===== src/rtl/vend_event_arbiter_if.sv =====
// Event stream handshake between the event arbiter (master) and the vending FSM (slave).
interface vend_event_arbiter_if;
    logic       evt_valid;
    logic       evt_ready;
    logic [2:0] evt_code;

    modport master (
        output evt_valid,
        output evt_code,
        input  evt_ready
    );

    modport slave (
        input  evt_valid,
        input  evt_code,
        output evt_ready
    );
endinterface


===== src/rtl/vend_event_arbiter.sv =====
// vend_event_arbiter: folds the one-pulse button/coin events into one prioritized
// event stream (valid/ready through vend_event_arbiter_if) and owns the inactivity
// timer that raises the auto-refund timeout event.
// Optional feature: define VEND_ARB_DROP_CNT_EN to add a saturating drop_cnt[7:0] output.
module vend_event_arbiter #(
    parameter int DEPTH   = 4,
    parameter int TIMEOUT = 8192,
    parameter int TO_W    = 13
) (
    input  logic                 clk,
    input  logic                 rst,
    input  logic [4:0]           req,
    input  logic                 credit_nz,
    vend_event_arbiter_if.master evt,
    output logic                 busy,
    output logic                 drop
`ifdef VEND_ARB_DROP_CNT_EN
    ,
    output logic [7:0]           drop_cnt
`endif
);

    localparam int AW = $clog2(DEPTH);

    localparam logic [2:0] CODE_CANCEL   = 3'd1;
    localparam logic [2:0] CODE_MONEY_5  = 3'd2;
    localparam logic [2:0] CODE_MONEY_10 = 3'd3;
    localparam logic [2:0] CODE_DRINK_A  = 3'd4;
    localparam logic [2:0] CODE_DRINK_B  = 3'd5;
    localparam logic [2:0] CODE_TIMEOUT  = 3'd6;

    typedef enum logic [1:0] {
        T_OFF,
        T_COUNT,
        T_FIRED
    } timer_state_t;

    logic [4:0]    pend;
    logic [4:0]    pend_next;
    logic          to_pend;
    logic          to_pend_next;
    logic [4:0]    grant_mask;
    logic          grant_to;
    logic [2:0]    grant_code;
    logic          drop_next;

    logic [2:0]    mem [DEPTH];
    logic [AW:0]   wr_ptr;
    logic [AW:0]   rd_ptr;
    logic          empty;
    logic          full;
    logic          pop;
    logic          push;
    logic          can_grant;

    timer_state_t  t_state;
    timer_state_t  t_next;
    logic [TO_W-1:0] idle_cnt;
    logic [TO_W-1:0] idle_cnt_next;
    logic          fire;
    logic          idle;

    // FIFO status; a pop frees the slot the same cycle so a full FIFO can still accept a grant.
    assign empty     = (wr_ptr == rd_ptr);
    assign full      = (wr_ptr[AW] != rd_ptr[AW]) && (wr_ptr[AW-1:0] == rd_ptr[AW-1:0]);
    assign pop       = !empty && evt.evt_ready;
    assign can_grant = !full || pop;
    assign push      = (grant_code != 3'd0);

    assign evt.evt_valid = !empty;
    assign evt.evt_code  = empty ? 3'd0 : mem[rd_ptr[AW-1:0]];
    assign busy          = (|pend) || to_pend || !empty;
    assign idle          = (req == 5'd0) && !busy;

    // Fixed-priority grant and next pending state; cancel also discards queued drink selections.
    always_comb begin
        grant_mask   = '0;
        grant_to     = 1'b0;
        grant_code   = 3'd0;
        if (can_grant) begin
            if (pend[0]) begin
                grant_mask[0] = 1'b1;
                grant_code    = CODE_CANCEL;
            end else if (to_pend) begin
                grant_to      = 1'b1;
                grant_code    = CODE_TIMEOUT;
            end else if (pend[2]) begin
                grant_mask[2] = 1'b1;
                grant_code    = CODE_MONEY_10;
            end else if (pend[1]) begin
                grant_mask[1] = 1'b1;
                grant_code    = CODE_MONEY_5;
            end else if (pend[3]) begin
                grant_mask[3] = 1'b1;
                grant_code    = CODE_DRINK_A;
            end else if (pend[4]) begin
                grant_mask[4] = 1'b1;
                grant_code    = CODE_DRINK_B;
            end
        end
        pend_next = pend & ~grant_mask;
        if (grant_mask[0]) begin
            pend_next[4:3] = 2'b00;
        end
        pend_next    = pend_next | req;
        drop_next    = |(req & pend & ~grant_mask);
        to_pend_next = (to_pend && !grant_to) || fire;
    end

    // Pending flags and the registered drop pulse.
    always_ff @(posedge clk or posedge rst) begin
        if (rst) begin
            pend    <= '0;
            to_pend <= 1'b0;
            drop    <= 1'b0;
        end else begin
            pend    <= pend_next;
            to_pend <= to_pend_next;
            drop    <= drop_next;
        end
    end

    // FIFO pointers; wrap-around is the natural overflow of the extra MSB.
    always_ff @(posedge clk or posedge rst) begin
        if (rst) begin
            wr_ptr <= '0;
            rd_ptr <= '0;
        end else begin
            if (push) begin
                wr_ptr <= wr_ptr + 1'b1;
            end
            if (pop) begin
                rd_ptr <= rd_ptr + 1'b1;
            end
        end
    end

    // FIFO storage; contents are only visible while non-empty so no reset is needed.
    always_ff @(posedge clk) begin
        if (push) begin
            mem[wr_ptr[AW-1:0]] <= grant_code;
        end
    end

    // Inactivity timer state register.
    always_ff @(posedge clk or posedge rst) begin
        if (rst) begin
            t_state  <= T_OFF;
            idle_cnt <= '0;
        end else begin
            t_state  <= t_next;
            idle_cnt <= idle_cnt_next;
        end
    end

    // Inactivity timer next state: count idle cycles with credit, fire once, rearm on a req.
    always_comb begin
        t_next        = t_state;
        idle_cnt_next = idle_cnt;
        fire          = 1'b0;
        case (t_state)
            T_OFF: begin
                idle_cnt_next = '0;
                if (credit_nz) begin
                    t_next = T_COUNT;
                end
            end
            T_COUNT: begin
                if (!credit_nz) begin
                    t_next        = T_OFF;
                    idle_cnt_next = '0;
                end else if (!idle) begin
                    idle_cnt_next = '0;
                end else if (idle_cnt == TO_W'(TIMEOUT - 1)) begin
                    fire          = 1'b1;
                    idle_cnt_next = '0;
                    t_next        = T_FIRED;
                end else begin
                    idle_cnt_next = idle_cnt + TO_W'(1);
                end
            end
            T_FIRED: begin
                idle_cnt_next = '0;
                if (!credit_nz) begin
                    t_next = T_OFF;
                end else if (req != 5'd0) begin
                    t_next = T_COUNT;
                end
            end
            default: begin
                t_next        = T_OFF;
                idle_cnt_next = '0;
            end
        endcase
    end

`ifdef VEND_ARB_DROP_CNT_EN
    // Saturating count of drop pulses, cleared only by reset.
    always_ff @(posedge clk or posedge rst) begin
        if (rst) begin
            drop_cnt <= '0;
        end else if (drop_next && (drop_cnt != 8'hFF)) begin
            drop_cnt <= drop_cnt + 8'd1;
        end
    end
`endif

endmodule

===== src/flat_wrapper.sv =====
// flat-port wrapper written by rule: the top's interface ports become plain ports
module vend_event_arbiter_flat 
#(
    parameter int DEPTH   = 4,
    parameter int TIMEOUT = 8192,
    parameter int TO_W    = 13
)
  (clk, rst, req, credit_nz, busy, drop, evt_evt_valid, evt_evt_code, evt_evt_ready);
  vend_event_arbiter_if evt_i ();
  input  logic clk;
  input  logic rst;
  input  logic [4:0] req;
  input  logic credit_nz;
  output logic busy;
  output logic drop;
  output wire logic [$bits(evt_i.evt_valid)-1:0] evt_evt_valid;
  output wire logic [$bits(evt_i.evt_code)-1:0] evt_evt_code;
  input wire logic [$bits(evt_i.evt_ready)-1:0] evt_evt_ready;
  assign evt_evt_valid = evt_i.evt_valid;
  assign evt_evt_code = evt_i.evt_code;
  assign evt_i.evt_ready = evt_evt_ready;
  vend_event_arbiter #(.DEPTH(DEPTH), .TIMEOUT(TIMEOUT), .TO_W(TO_W)) u_core (.clk(clk), .rst(rst), .req(req), .credit_nz(credit_nz), .evt(evt_i), .busy(busy), .drop(drop));
endmodule

===== config.mk =====
export PLATFORM = asap7
export DESIGN_NAME = vend_event_arbiter_flat
export DESIGN_NICKNAME = d
export VERILOG_FILES = /design/src/rtl/vend_event_arbiter_if.sv /design/src/rtl/vend_event_arbiter.sv /design/src/flat_wrapper.sv
export SDC_FILE = /design/constraint.sdc
export NUM_CORES = 1
export LEC_CHECK = 0
export BUFFER_PORTS_ARGS = -buffer_cell BUFx2_ASAP7_75t_R
export CAP_MARGIN = 20
export CORE_MARGIN = 1
export CORE_UTILIZATION = 60
export CORNER = BC
export DETAILED_ROUTE_END_ITERATION = 8
export GPL_ROUTABILITY_DRIVEN = 0
export HOLD_SLACK_MARGIN = 15.0
export PLACE_DENSITY = 0.9
export SKIP_CTS_REPAIR_TIMING = 1
export SLEW_MARGIN = 25
export SYNTH_ARGS = -nofsm -noshare
export SYNTH_HDL_FRONTEND = slang
export SYNTH_SLANG_ARGS = --single-unit

===== constraint.sdc =====
# times in ps, capacitances in fF
create_clock -name clk -period 340 [get_ports clk]
set_clock_uncertainty 15 [all_clocks]
set_input_delay 68 -clock clk [delete_from_list [all_inputs] [get_ports clk]]
set_output_delay 68 -clock clk [all_outputs]
set_load 1 [all_outputs]

---- Word-level counts from Yosys, hierarchy flattened ----
Memory sizes are Yosys's and may differ from the RTL's.
Index checks and enable logic that the tools add are counted.
storage, ports and cells
  bits in latches ......................... 0
  bits of input ports ..................... 9
  bits in read-only memories .............. 0
  logic and storage cells ................. 86
  memories ................................ 1
  flip-flop bits (word level) ............. 28
  RAM bits ................................ 12
operators by class
  mux-type cells .......................... 41
  order comparisons ....................... 0
  add/sub/neg operators ................... 3
  shifts and indexed selects .............. 0
  multiply operators ...................... 0
  div/mod/pow operators ................... 0
  bitwise gates (word level) .............. 5
  reduce and logical (&&, ||, !) cells .... 19
  equal/unequal tests ..................... 10
memory list
  name        depth  width  rd ports  clocked after memory_dff  wr ports  RTL line                  text
  u_core.mem  4      3      1         0                         1         vend_event_arbiter.sv:47  logic [2:0] mem [DEPTH];
operator list
  operator                                              number
  2-to-1 mux 13 bit                                     4
  2-to-1 mux 3 bit                                      8
  2-to-1 mux 2 bit                                      9
  2-to-1 mux 1 bit                                      16
  bitwise AND 5 bit                                     3
  adder 13 x 1 -> 13 bit (second input constant)        1
  equality test 13 bit (second input constant)          1
  OR reduction 5 bit                                    2
  != test 3 x 2 -> 1 bit (second input constant)        3
  2-to-1 mux 4 bit                                      2
  adder 3 x 1 -> 3 bit (second input constant)          2
  one-hot mux 2 bit (3 select lines)                    1
  zero test 5 bit                                       1
  2-to-1 mux 5 bit                                      1
  NOT 5 bit                                             1
  bitwise OR 5 bit                                      1
  nonzero test 5 bit                                    1
  logical AND 1 bit                                     4
  zero test 1 bit                                       4
  logical OR 1 bit                                      4
  AND reduction 4 bit                                   1
  equality test 3 bit                                   1
  nonzero test 3 bit                                    1
  equality test 2 x 1 -> 1 bit (second input constant)  1
  other kinds (5)                                       5

---- Longest topological paths before layout ----
Gate-level depths: netlist of run 1.
  depth after elaboration ................. 11
  gate-level depth with buffers ........... 7
  mapped depth without buffers ............ 6

---- Worst setup path after synthesis of run 1 ----
No wires, ideal clock.
  path type ............................... flip-flop to flip-flop
  start ................................... register u_core.idle_cnt[0]
  end ..................................... register u_core.t_state[1]
  clock period less this slack ............ 249.0 ps
  library setup time ...................... 15.6 ps
  buffers on the path ..................... 1
  data arrival time ....................... 218.4 ps
  cell stages (with the launch flop) ...... 7
  slack ................................... 91.0 ps
  cells stage by stage .................... DFFASRHQNx1 > OR5x2 > OR4x2 > OR4x1 > BUFx6f > OR4x1 > AOI211x1
between the ends
  cells in the longest elaborated chain, start to end .. 3
RTL lines
  item                              RTL line                   text
  start: declaration                vend_event_arbiter.sv:58   logic [TO_W-1:0] idle_cnt;
  start signal: assignment          vend_event_arbiter.sv:152  idle_cnt <= idle_cnt_next;
  equality test 13 bit              vend_event_arbiter.sv:174  end else if (idle_cnt == TO_W'(TIMEOUT - 1)) begin
  != test 3 x 2 -> 1 bit (no line)  -
  AND reduction 4 bit (no line)     -
  end signal: assignment            vend_event_arbiter.sv:151  t_state <= t_next;
  end: declaration                  vend_event_arbiter.sv:56   timer_state_t t_state;
Every way passes these cells.
A chain may end at the register's enable or synchronous reset.

---- Worst setup path in the final report of run 1 ----
  start ................................... register u_core.wr_ptr[0]
  end ..................................... output port evt_evt_code[1]
between the ends
  cells in the longest elaborated chain, start to end .. 2
RTL lines
  item                      RTL line                   text
  start: declaration        vend_event_arbiter.sv:48   logic [AW:0] wr_ptr;
  start signal: assignment  vend_event_arbiter.sv:130  wr_ptr <= wr_ptr + 1'b1;
  equality test 3 bit       vend_event_arbiter.sv:64   assign empty = (wr_ptr == rd_ptr);
  2-to-1 mux 3 bit          vend_event_arbiter.sv:71   assign evt.evt_code = empty ? 3'd0 : mem[rd_ptr[AW-1:0]];
  end: declaration          flat_wrapper.sv:17         output wire logic [$bits(evt_i.evt_code)-1:0] evt_evt_code;
Every way passes these cells.

==> results of run 1 <==
-- power groups by stage --
stage	sequential (µW)	combinational, µW	clock (µW)
after floorplan	258	347	0
after global placement	281	361	0
after detailed placement	282	367	0
after CTS	276	367	101
after global routing	280	383	105
final	276	366	101
-- worst register-to-register path, delay by kind of cell, from the launching register on --
kind / cells / stage delay (ps)
AND/OR/NAND/NOR: 5 / 172
flip-flops: 1 / 66
-- state kept, by name (all words and copies together), names as in the netlist --
name	cells
u_core.rd_ptr	3
u_core.to_pend	1
u_core.drop	1
u_core.t_state	2
u_core.mem	12
u_core.wr_ptr	3
u_core.pend	5
u_core.idle_cnt	13
-- logic make-up (layout without fill, tap and decap cells) --
kind of cell    after synthesis  in the layout  synth area share (%)
compound gates               45             45                  17.0
xor+xnor                     15             15                  7.79
buf+inv                      33             46                  5.85
flops                        40             40                  45.7
other cells                   1             28                 0.142
simple gates                 78             78                  23.5
-- metrics by stage --
step	util, %	total power, µW	area (µm²)	hold slack [ps]	cells
finish	69.2	743	34.6	22.0	304
global route	69.2	769	34.6	21.9	304
global placement	67.7	642	33.9	20.4	296
CTS	69.2	745	34.6	21.8	304
detailed placement	67.7	649	33.9	20.7	296
floorplan	-	605	32.1	19.4	239
-- path summary, 6_finish.rpt --
| check | startpoint | endpoint | slack, ps |
|---|---|---|---|
| max | u_core.wr_ptr[0]$_DFFE_PP0P_ | evt_evt_code[1] | 43 |
| min | u_core.mem[2][0]$_DFFE_PP_ | u_core.mem[2][0]$_DFFE_PP_ | 22 |
| max reg2reg | u_core.to_pend$_DFF_PP0_ | u_core.idle_cnt[2]$_DFF_PP0_ | 74 |
| min reg2reg | u_core.mem[2][0]$_DFFE_PP_ | u_core.mem[2][0]$_DFFE_PP_ | 22 |
| max in group asynchronous | rst | u_core.idle_cnt[10]$_DFF_PP0_ | 226 |
| min in group asynchronous | rst | u_core.rd_ptr[0]$_DFFE_PP0P_ | 51 |
-- routing by layer --
metal	vias to the layer above	routed length (µm)	global-route usage (%)
M3	137	226	13.7
M6	0	0	0
M7	-	0	0
M4	10	54	2.11
M1	773	-	-
M2	1086	175	15.7
M5	0	6	1.85
-- final cells by class --
type	count	area, µm²
clock inverters	2	0.117
tie cells	28	1.22
clock buffers	6	0.598
well taps	52	1.52
repair buffers	15	1.11
fillers	247	15.4
inverters	23	1.01
flip-flops and latches	40	14.1
multi-input cells	138	14.9
-- cells in the mapped netlist, drive strengths merged --
cell type | number | share of area, %
DFFASRHQN | 28 | 34
INV | 23 | 3.3
NAND2 | 22 | 6.2
AND3 | 19 | 5.4
DFFHQN | 12 | 11
AO21 | 11 | 3.1
BUF | 10 | 2.6
OAI22 | 10 | 4.7
OR3 | 10 | 3.1
AND2 | 8 | 2.3
OA211 | 8 | 3.0
XOR2 | 8 | 4.2
XNOR2 | 7 | 3.6
OAI21 | 6 | 2.3
OR4 | 6 | 2.0
NOR2 | 4 | 1.1
OR2 | 4 | 1.3
AOI21 | 3 | 1.1
OA21 | 3 | 0.99
AO32 | 2 | 0.76
OR5 | 2 | 0.80
AND4 | 1 | 0.33
AND5 | 1 | 0.38
AOI211 | 1 | 0.57
AOI22 | 1 | 0.47
NOR3 | 1 | 0.52
TIEHI | 1 | 0.14
==> impl_metrics.env, run 1 <==
export IMPL_fmax_mhz=3360
export IMPL_htree_levels=2
export IMPL_drv_cap=0
export IMPL_cts_buffers_inserted=5
export IMPL_rows=26
export IMPL_synth_cells=212
export IMPL_worst_pin_slew_ps=173
export IMPL_core_area_um2=50.0
export IMPL_clock_latency_ps=39
export IMPL_final_nets=260
export IMPL_hold_depth=1
export IMPL_hold_violations=0
export IMPL_place_ws_ps=76.8
export IMPL_switching_power_uw=280
export IMPL_fin_setup_tns_ps=0
export IMPL_netlist_area_um2=30.9
export IMPL_crit_arrival_ps=214
export IMPL_start_util_pct=61.7
export IMPL_internal_power_uw=464
export IMPL_crit_chain="XNOR2x2 -> AND3x1 -> INVx1 -> OA21x2 -> BUFx2"
export IMPL_slowest_stage="DFFASRHQNx1"
export IMPL_ys_seq_area_share_pct=45.7
export IMPL_peakVddDrop_uv=4740
export IMPL_diodes=0
export IMPL_path_depth=5
export IMPL_die_x_um=9.18
export IMPL_track_usage_pct=6.87
export IMPL_synth_seq_cells=40
export IMPL_yosys_warnings=1
export IMPL_cts_root_buf="BUFx2"
export IMPL_post_route_period_util_pct=87.4
export IMPL_setup_slack_ps=42.8
export IMPL_clk_pin_slew_ps=28
export IMPL_finalSetupViolations=0
export IMPL_drc=0
export IMPL_first_global_vias=1881
export IMPL_slew_headroom_pct=45.9
export IMPL_drt_pass1_iter_count=3
export IMPL_io_pins=15
export IMPL_tritoncts="built"
export IMPL_path_buf_inv=2
export IMPL_grt_setup_unrepaired="false"
export IMPL_yosysUniqueCellTypes=32
export IMPL_fin_crit_ps=297
export IMPL_cts_sinks=40
export IMPL_mostFrequentLayoutCells="DFFASRHQNx1, TIEHIx1, INVx1, NAND2x1"
export IMPL_cts_max_path_buffers=2
export IMPL_drive_gt1_share_pct=25.4
export IMPL_dieArea_um2=84.2
export IMPL_syn2layout_area_growth_pct=12.0
export IMPL_p_per_area_nw_per_um2=21500
export IMPL_drt_iter0_drc=6
export IMPL_grt_max_degree=29
export IMPL_worst_setup_path_start_kind="flip-flop"
export IMPL_p_sw_share_pct=37.6
export IMPL_p_leak_uw=0.0174
export IMPL_slowest_delay_ps=72
export IMPL_syn_avg_cell_area_um2=0.146
export IMPL_crit_family="flip-flops"
export IMPL_pwr_share_clk_pct=13.6
export IMPL_status="complete, no violations"
export IMPL_grt_overflow_total=0
export IMPL_grt_pass1_wl_um=772
export IMPL_via_per_inst=6.60
export IMPL_portBuffers=14
export IMPL_crit_fanout=10
export IMPL_die_h_um=9.18
export IMPL_p_seq_share_pct=37.2
export IMPL_dp_hpwl_um=353
export IMPL_min_path_type="flip-flop to flip-flop"
export IMPL_r2r_cells=5
export IMPL_comb_power_share_pct=49.3
export IMPL_worstSetupEndpointType="primary output"
export IMPL_num_vias=2006
export IMPL_antenna_left=0
export IMPL_wirelength_um=463
export IMPL_worstSetupPathType="flip-flop to primary output"
export IMPL_required_ps=257
export IMPL_slew_violations=0
export IMPL_post_drt_wl_per_cell_um=1.52
(Power assumes the default switching activity.)
==> run 2: changes to the inputs <==
- ABC_AREA: default -> 1
==> run 2 against run 1 <==
Against the previous run: sequential power about the same; via count increased by 5.6%; synthesized area up 10%; first-iteration DRC count rose to 8.0 times the previous value; flip-flop and latch count unchanged; clock power shrank 5%; utilization increased by 0.40 points; final area grew 10%.
==> impl_metrics.env, run 2 <==
export IMPL_crit_arrival_ps=218
export IMPL_mostFrequentLayoutCells="INVx1, NOR2x1, DFFASRHQNx1, TIEHIx1, NAND2x1"
export IMPL_largest_register_ff_count=13
export IMPL_rows=27
export IMPL_synth_area_leaders="DFFASRHQNx1, DFFHQNx1, NOR2x1, NAND2x1, OAI21x1"
export IMPL_internal_power_uw=426
export IMPL_antenna_left=0
export IMPL_hold_violations=0
export IMPL_synthMostInstantiatedCell="INVx1"
export IMPL_place_ws_ps=83.7
export IMPL_grt_max_degree=29
export IMPL_power_uw=737
export IMPL_drc=0
export IMPL_dp_hpwl_um=397
export IMPL_comb_power_share_pct=49.8
export IMPL_htree_levels=2
export IMPL_yosysUniqueCellTypes=26
export IMPL_portBuffers=14
export IMPL_netlist_area_um2=34.1
export IMPL_drv_cap=0
export IMPL_wl_m2_um=192
export IMPL_p_sw_share_pct=42.3
export IMPL_p_seq_share_pct=37.2
export IMPL_wl_m3_um=259
export IMPL_required_ps=257
export IMPL_place_area_um2=37.4
export IMPL_tritoncts="built"
export IMPL_clk_pin_slew_ps=24
export IMPL_switching_power_uw=312
export IMPL_min_path_type="flip-flop to flip-flop"
export IMPL_synth_common_cells="INVx1, NOR2x1, DFFASRHQNx1, NAND2x1"
export IMPL_yosys_warnings=1
export IMPL_worstSetupEndpointType="primary output"
export IMPL_fmax_mhz=3320
export IMPL_cts_root_buf="BUFx2"
export IMPL_io_pins=15
export IMPL_slew_headroom_pct=45.2
export IMPL_grt_overflow_total=0
export IMPL_diodes=0
export IMPL_fin_setup_tns_ps=0
export IMPL_wl_m4_um=41
export IMPL_crit_fanout=9
export IMPL_syn2layout_area_growth_pct=11.6
export IMPL_final_area_um2=38.1
export IMPL_via_per_inst=6.02
export IMPL_synth_top_flop_cell="DFFASRHQNx1"
export IMPL_yosysTopAreaCell="DFFASRHQNx1"
export IMPL_cts_sinks=40
export IMPL_worstSetupPathType="flip-flop to primary output"
export IMPL_core_area_um2=54.7
export IMPL_wirelength_um=503
export IMPL_clock_latency_ps=39
export IMPL_peakVddDrop_uv=4570
export IMPL_worst_setup_path_start_kind="flip-flop"
export IMPL_pwr_share_clk_pct=13.0
export IMPL_syn_avg_cell_area_um2=0.135
export IMPL_first_global_vias=2099
export IMPL_drt_pass1_iter_count=4
export IMPL_start_util_pct=62.3
export IMPL_post_route_period_util_pct=88.5
export IMPL_die_h_um=9.54
export IMPL_ys_seq_area_share_pct=41.4
export IMPL_cts_buffers_inserted=5
export IMPL_slew_violations=0
export IMPL_die_x_um=9.54
export IMPL_dieArea_um2=91.0
export IMPL_regMostFlops="u_core.idle_cnt"
export IMPL_num_vias=2118
export IMPL_synth_cells=253
export IMPL_p_leak_uw=0.0180
export IMPL_drive_gt1_share_pct=17.4
export IMPL_drt_iter0_drc=48
export IMPL_fin_crit_ps=301
export IMPL_grt_pass1_wl_um=859
export IMPL_synth_seq_cells=40
export IMPL_p_per_area_nw_per_um2=19400
export IMPL_status="complete, no violations"
export IMPL_worst_pin_slew_ps=175
export IMPL_cts_max_path_buffers=2
export IMPL_grt_setup_unrepaired="false"
export IMPL_fin_util_pct=69.6
export IMPL_finalSetupViolations=0
export IMPL_final_common_cell="INVx1"
export IMPL_final_nets=306
export IMPL_synth_top_cell_area_share_pct=31.1
export IMPL_post_drt_wl_per_cell_um=1.43
export IMPL_track_usage_pct=7.43
export IMPL_setup_slack_ps=39.0
export IMPL_synthArstFlopShare_pct=70.0
-- run 2: cell types whose count changed after synthesis, sizes merged, moves of 7 or more --
cell and change:
OAI22 -10, AND3 -10, NOR2 +26, OA211 -7
OAI21 +11, INV +22, AOI21 +12, OR3 -9
-- run 2: metal layers --
layer | vias to the layer above | share of wire [%] | global-route usage, %
M7 | - | 0 | 0
M6 | 0 | 0 | 0
M5 | 0 | 2.0 | 2.16
M4 | 10 | 8.2 | 2.57
M3 | 80 | 51 | 15.3
M2 | 1175 | 38 | 16.1
M1 | 853 | - | -
-- run 2: stage by stage --
stage                     hold WS [ps]  std cells
after floorplan                   18.3        280
after global placement            19.9        344
after detailed placement          19.7        344
after CTS                         20.7        352
after global routing              21.3        352
final                             20.5        352
-- run 2: kinds of logic (layout without fill, tap and decap cells) --
logic type	after synthesis	after routing	share of synthesized area [%]
AND/OR/NAND/NOR	88	88	24.2
buffers and inverters	49	67	7.26
flip-flops	40	40	41.4
other	1	28	0.128
AO/OA/AOI/OAI	59	59	19.4
XOR/XNOR	16	16	7.65
-- run 2: critical path: stages (launching register included) --
cell	delay, ps
DFFASRHQNx1	68
XOR2x1	31
NOR2x2	13
AND2x2	23
INVx1	14
OA21x2	15
BUFx2	14
-- run 2: layout make-up --
class | instances | area, µm²
Clock buffer | 8 | 0.685
Fill cell | 285 | 16.7
Inverter | 45 | 1.97
Multi-Input combinational cell | 163 | 17.5
Sequential cell | 40 | 14.1
Tap cell | 54 | 1.57
Tie cell | 28 | 1.22
Timing Repair Buffer | 14 | 1.02
-- run 2: path summary, 6_finish.rpt --
kind                                         startpoint                           end  slack (ps)  depth (start not counted)
setup reg to reg           u_core.rd_ptr[0]$_DFFE_PP0P_  u_core.wr_ptr[2]$_DFFE_PP0P_          83                          6
setup / recovery           u_core.rd_ptr[0]$_DFFE_PP0P_               evt_evt_code[2]          39                          6
max in group asynchronous                           rst      u_core.pend[3]$_DFF_PP0_         227                          2
hold reg to reg              u_core.mem[3][0]$_DFFE_PP_    u_core.mem[3][0]$_DFFE_PP_          20                          1
hold / removal               u_core.mem[3][0]$_DFFE_PP_    u_core.mem[3][0]$_DFFE_PP_          20                          1
min in group asynchronous                           rst  u_core.idle_cnt[5]$_DFF_PP0_          54                          2
-- run 2: power by group through the flow --
stage          combinational (µW)  sequential [µW]  clock [µW]
3_5_place_dp                  368              280           0
5_1_grt                       385              278         101
2_1_floorplan                 351              260           0
4_1_cts                       369              274        97.0
6_report                      367              274        96.0
3_3_place_gp                  362              279           0
==> run 3: changes to the inputs <==
- BUFFER_PORTS_ARGS: -buffer_cell BUFx2_ASAP7_75t_R -> -buffer_cell BUFx4_ASAP7_75t_R
- SLEW_MARGIN: 25 -> default
==> run 3 against run 2 <==
Against the previous run: final cell count unchanged; total power increased by 1.9%; worst setup slack lost 5.0 ps; hold slack worse by 0.39 ps; routed wire length is 0.60% lower; sequential power about the same; register-to-register slack hardly changed; clock power is 1% lower; combinational power grew 4%; critical path depth unchanged; utilization up 0.75 points; non-clock buffer count did not move; largest cell class unchanged.
==> impl_metrics.env, run 3 (synthesis gave the netlist of run 2 again) <==
export IMPL_status="complete, no violations"
export IMPL_hold_violations=0
export IMPL_largest_register_ff_count=13
export IMPL_place_ws_ps=80.5
export IMPL_rows=27
export IMPL_drc=0
export IMPL_tritoncts="built"
export IMPL_worst_setup_path_start_kind="flip-flop"
export IMPL_slew_headroom_pct=46.8
export IMPL_dieArea_um2=91.0
export IMPL_wl_m3_um=253
export IMPL_drt_pass1_iter_count=3
export IMPL_required_ps=257
export IMPL_p_per_area_nw_per_um2=19500
export IMPL_syn2layout_area_growth_pct=12.8
export IMPL_portBuffers=14
export IMPL_final_common_cell="INVx1"
export IMPL_peakVddDrop_uv=5200
export IMPL_mostFrequentLayoutCells="INVx1, NOR2x1, DFFASRHQNx1, TIEHIx1, NAND2x1"
export IMPL_p_leak_uw=0.0186
export IMPL_r2r_slack_ps=84
export IMPL_fin_setup_tns_ps=0
export IMPL_regMostFlops="u_core.idle_cnt"
export IMPL_wl_m4_um=39
export IMPL_diodes=0
export IMPL_num_vias=2089
export IMPL_drt_iter0_drc=36
export IMPL_slew_violations=0
export IMPL_cts_sinks=40
export IMPL_min_path_type="flip-flop to flip-flop"
export IMPL_finalSetupViolations=0
export IMPL_final_nets=306
export IMPL_worstSetupPathType="flip-flop to primary output"
export IMPL_worstSetupEndpointType="primary output"
export IMPL_htree_levels=2
export IMPL_die_x_um=9.54
export IMPL_grt_overflow_total=0
export IMPL_drive_gt1_share_pct=17.4
export IMPL_core_area_um2=54.7
export IMPL_post_drt_wl_per_cell_um=1.42
export IMPL_io_pins=15
export IMPL_crit_fanout=9
export IMPL_drv_cap=0
export IMPL_grt_pass1_wl_um=877
export IMPL_post_route_period_util_pct=90.0
export IMPL_cts_root_buf="BUFx2"
export IMPL_dp_hpwl_um=398
export IMPL_fin_crit_ps=306
export IMPL_wl_m2_um=197
export IMPL_start_util_pct=62.3
export IMPL_grt_max_degree=29
export IMPL_die_h_um=9.54
export IMPL_cts_buffers_inserted=5
export IMPL_wirelength_um=500
export IMPL_via_per_inst=5.93
export IMPL_first_global_vias=2052
export IMPL_crit_arrival_ps=223
export IMPL_cts_max_path_buffers=2
export IMPL_grt_setup_unrepaired="false"
export IMPL_worst_pin_slew_ps=170
export IMPL_antenna_left=0
export IMPL_clk_pin_slew_ps=25
export IMPL_setup_slack_ps=34.0
export IMPL_fmax_mhz=3270
export IMPL_track_usage_pct=7.61
export IMPL_num_fill_cells=283
export IMPL_clock_latency_ps=39
## run 3: path summary, 6_finish.rpt
check,start,to,depth (start not counted)
max,u_core.rd_ptr[0]$_DFFE_PP0P_,evt_evt_code[2],6
min reg2reg,u_core.mem[2][0]$_DFFE_PP_,u_core.mem[2][0]$_DFFE_PP_,1
min in group asynchronous,rst,u_core.idle_cnt[5]$_DFF_PP0_,2
max in group asynchronous,rst,u_core.wr_ptr[1]$_DFFE_PP0P_,2
min,u_core.mem[2][0]$_DFFE_PP_,u_core.mem[2][0]$_DFFE_PP_,1
max reg2reg,u_core.rd_ptr[0]$_DFFE_PP0P_,u_core.wr_ptr[2]$_DFFE_PP0P_,6
## run 3: power breakdown
part           internal, µW  switching [µW]  total, µW
logic                   178             204        382
clock network          40.5            54.2       94.8
registers               222            52.9        274
## run 3: per-stage QoR
| stage | power [µW] | area [µm²] | cells | utilization, % | hold slack (ps) |
|---|---|---|---|---|---|
| 2_1_floorplan | 610 | 35.3 | 280 | - | 18.3 |
| 4_1_cts | 755 | 38.5 | 352 | 70.3 | 20.2 |
| 5_1_grt | 780 | 38.5 | 352 | 70.3 | 21.1 |
| 3_5_place_dp | 663 | 37.8 | 344 | 69.1 | 19.5 |
| 3_3_place_gp | 656 | 37.8 | 344 | 69.1 | 19.8 |
| 6_report | 751 | 38.5 | 352 | 70.3 | 20.1 |
## run 3: layout make-up
| type | instances | area, µm² | share of cell area [%] |
|---|---|---|---|
| clock buffers | 8 | 0.685 | 1.78 |
| well taps | 54 | 1.57 | 4.09 |
| inverters | 45 | 1.97 | 5.12 |
| flip-flops and latches | 40 | 14.1 | 36.7 |
| multi-input cells | 163 | 17.5 | 45.4 |
| tie cells | 28 | 1.22 | 3.18 |
| repair buffers | 14 | 1.43 | 3.71 |
## run 3: critical path, cell delays in order, from the launching register on
cell and delay, ps:
DFFASRHQNx1 69, XOR2x1 31, NOR2x2 13, AND2x2 23
INVx1 14, OA21x2 16, BUFx4 18
## run 3: metal layers
layer,global-route usage [%],part of all wire [%],vias up
M1,-,-,853
M2,16.8,39,1141
M3,15.8,51,87
M4,2.34,7.8,8
M5,1.92,1.6,0
M6,0,0,0
M7,0,0,-
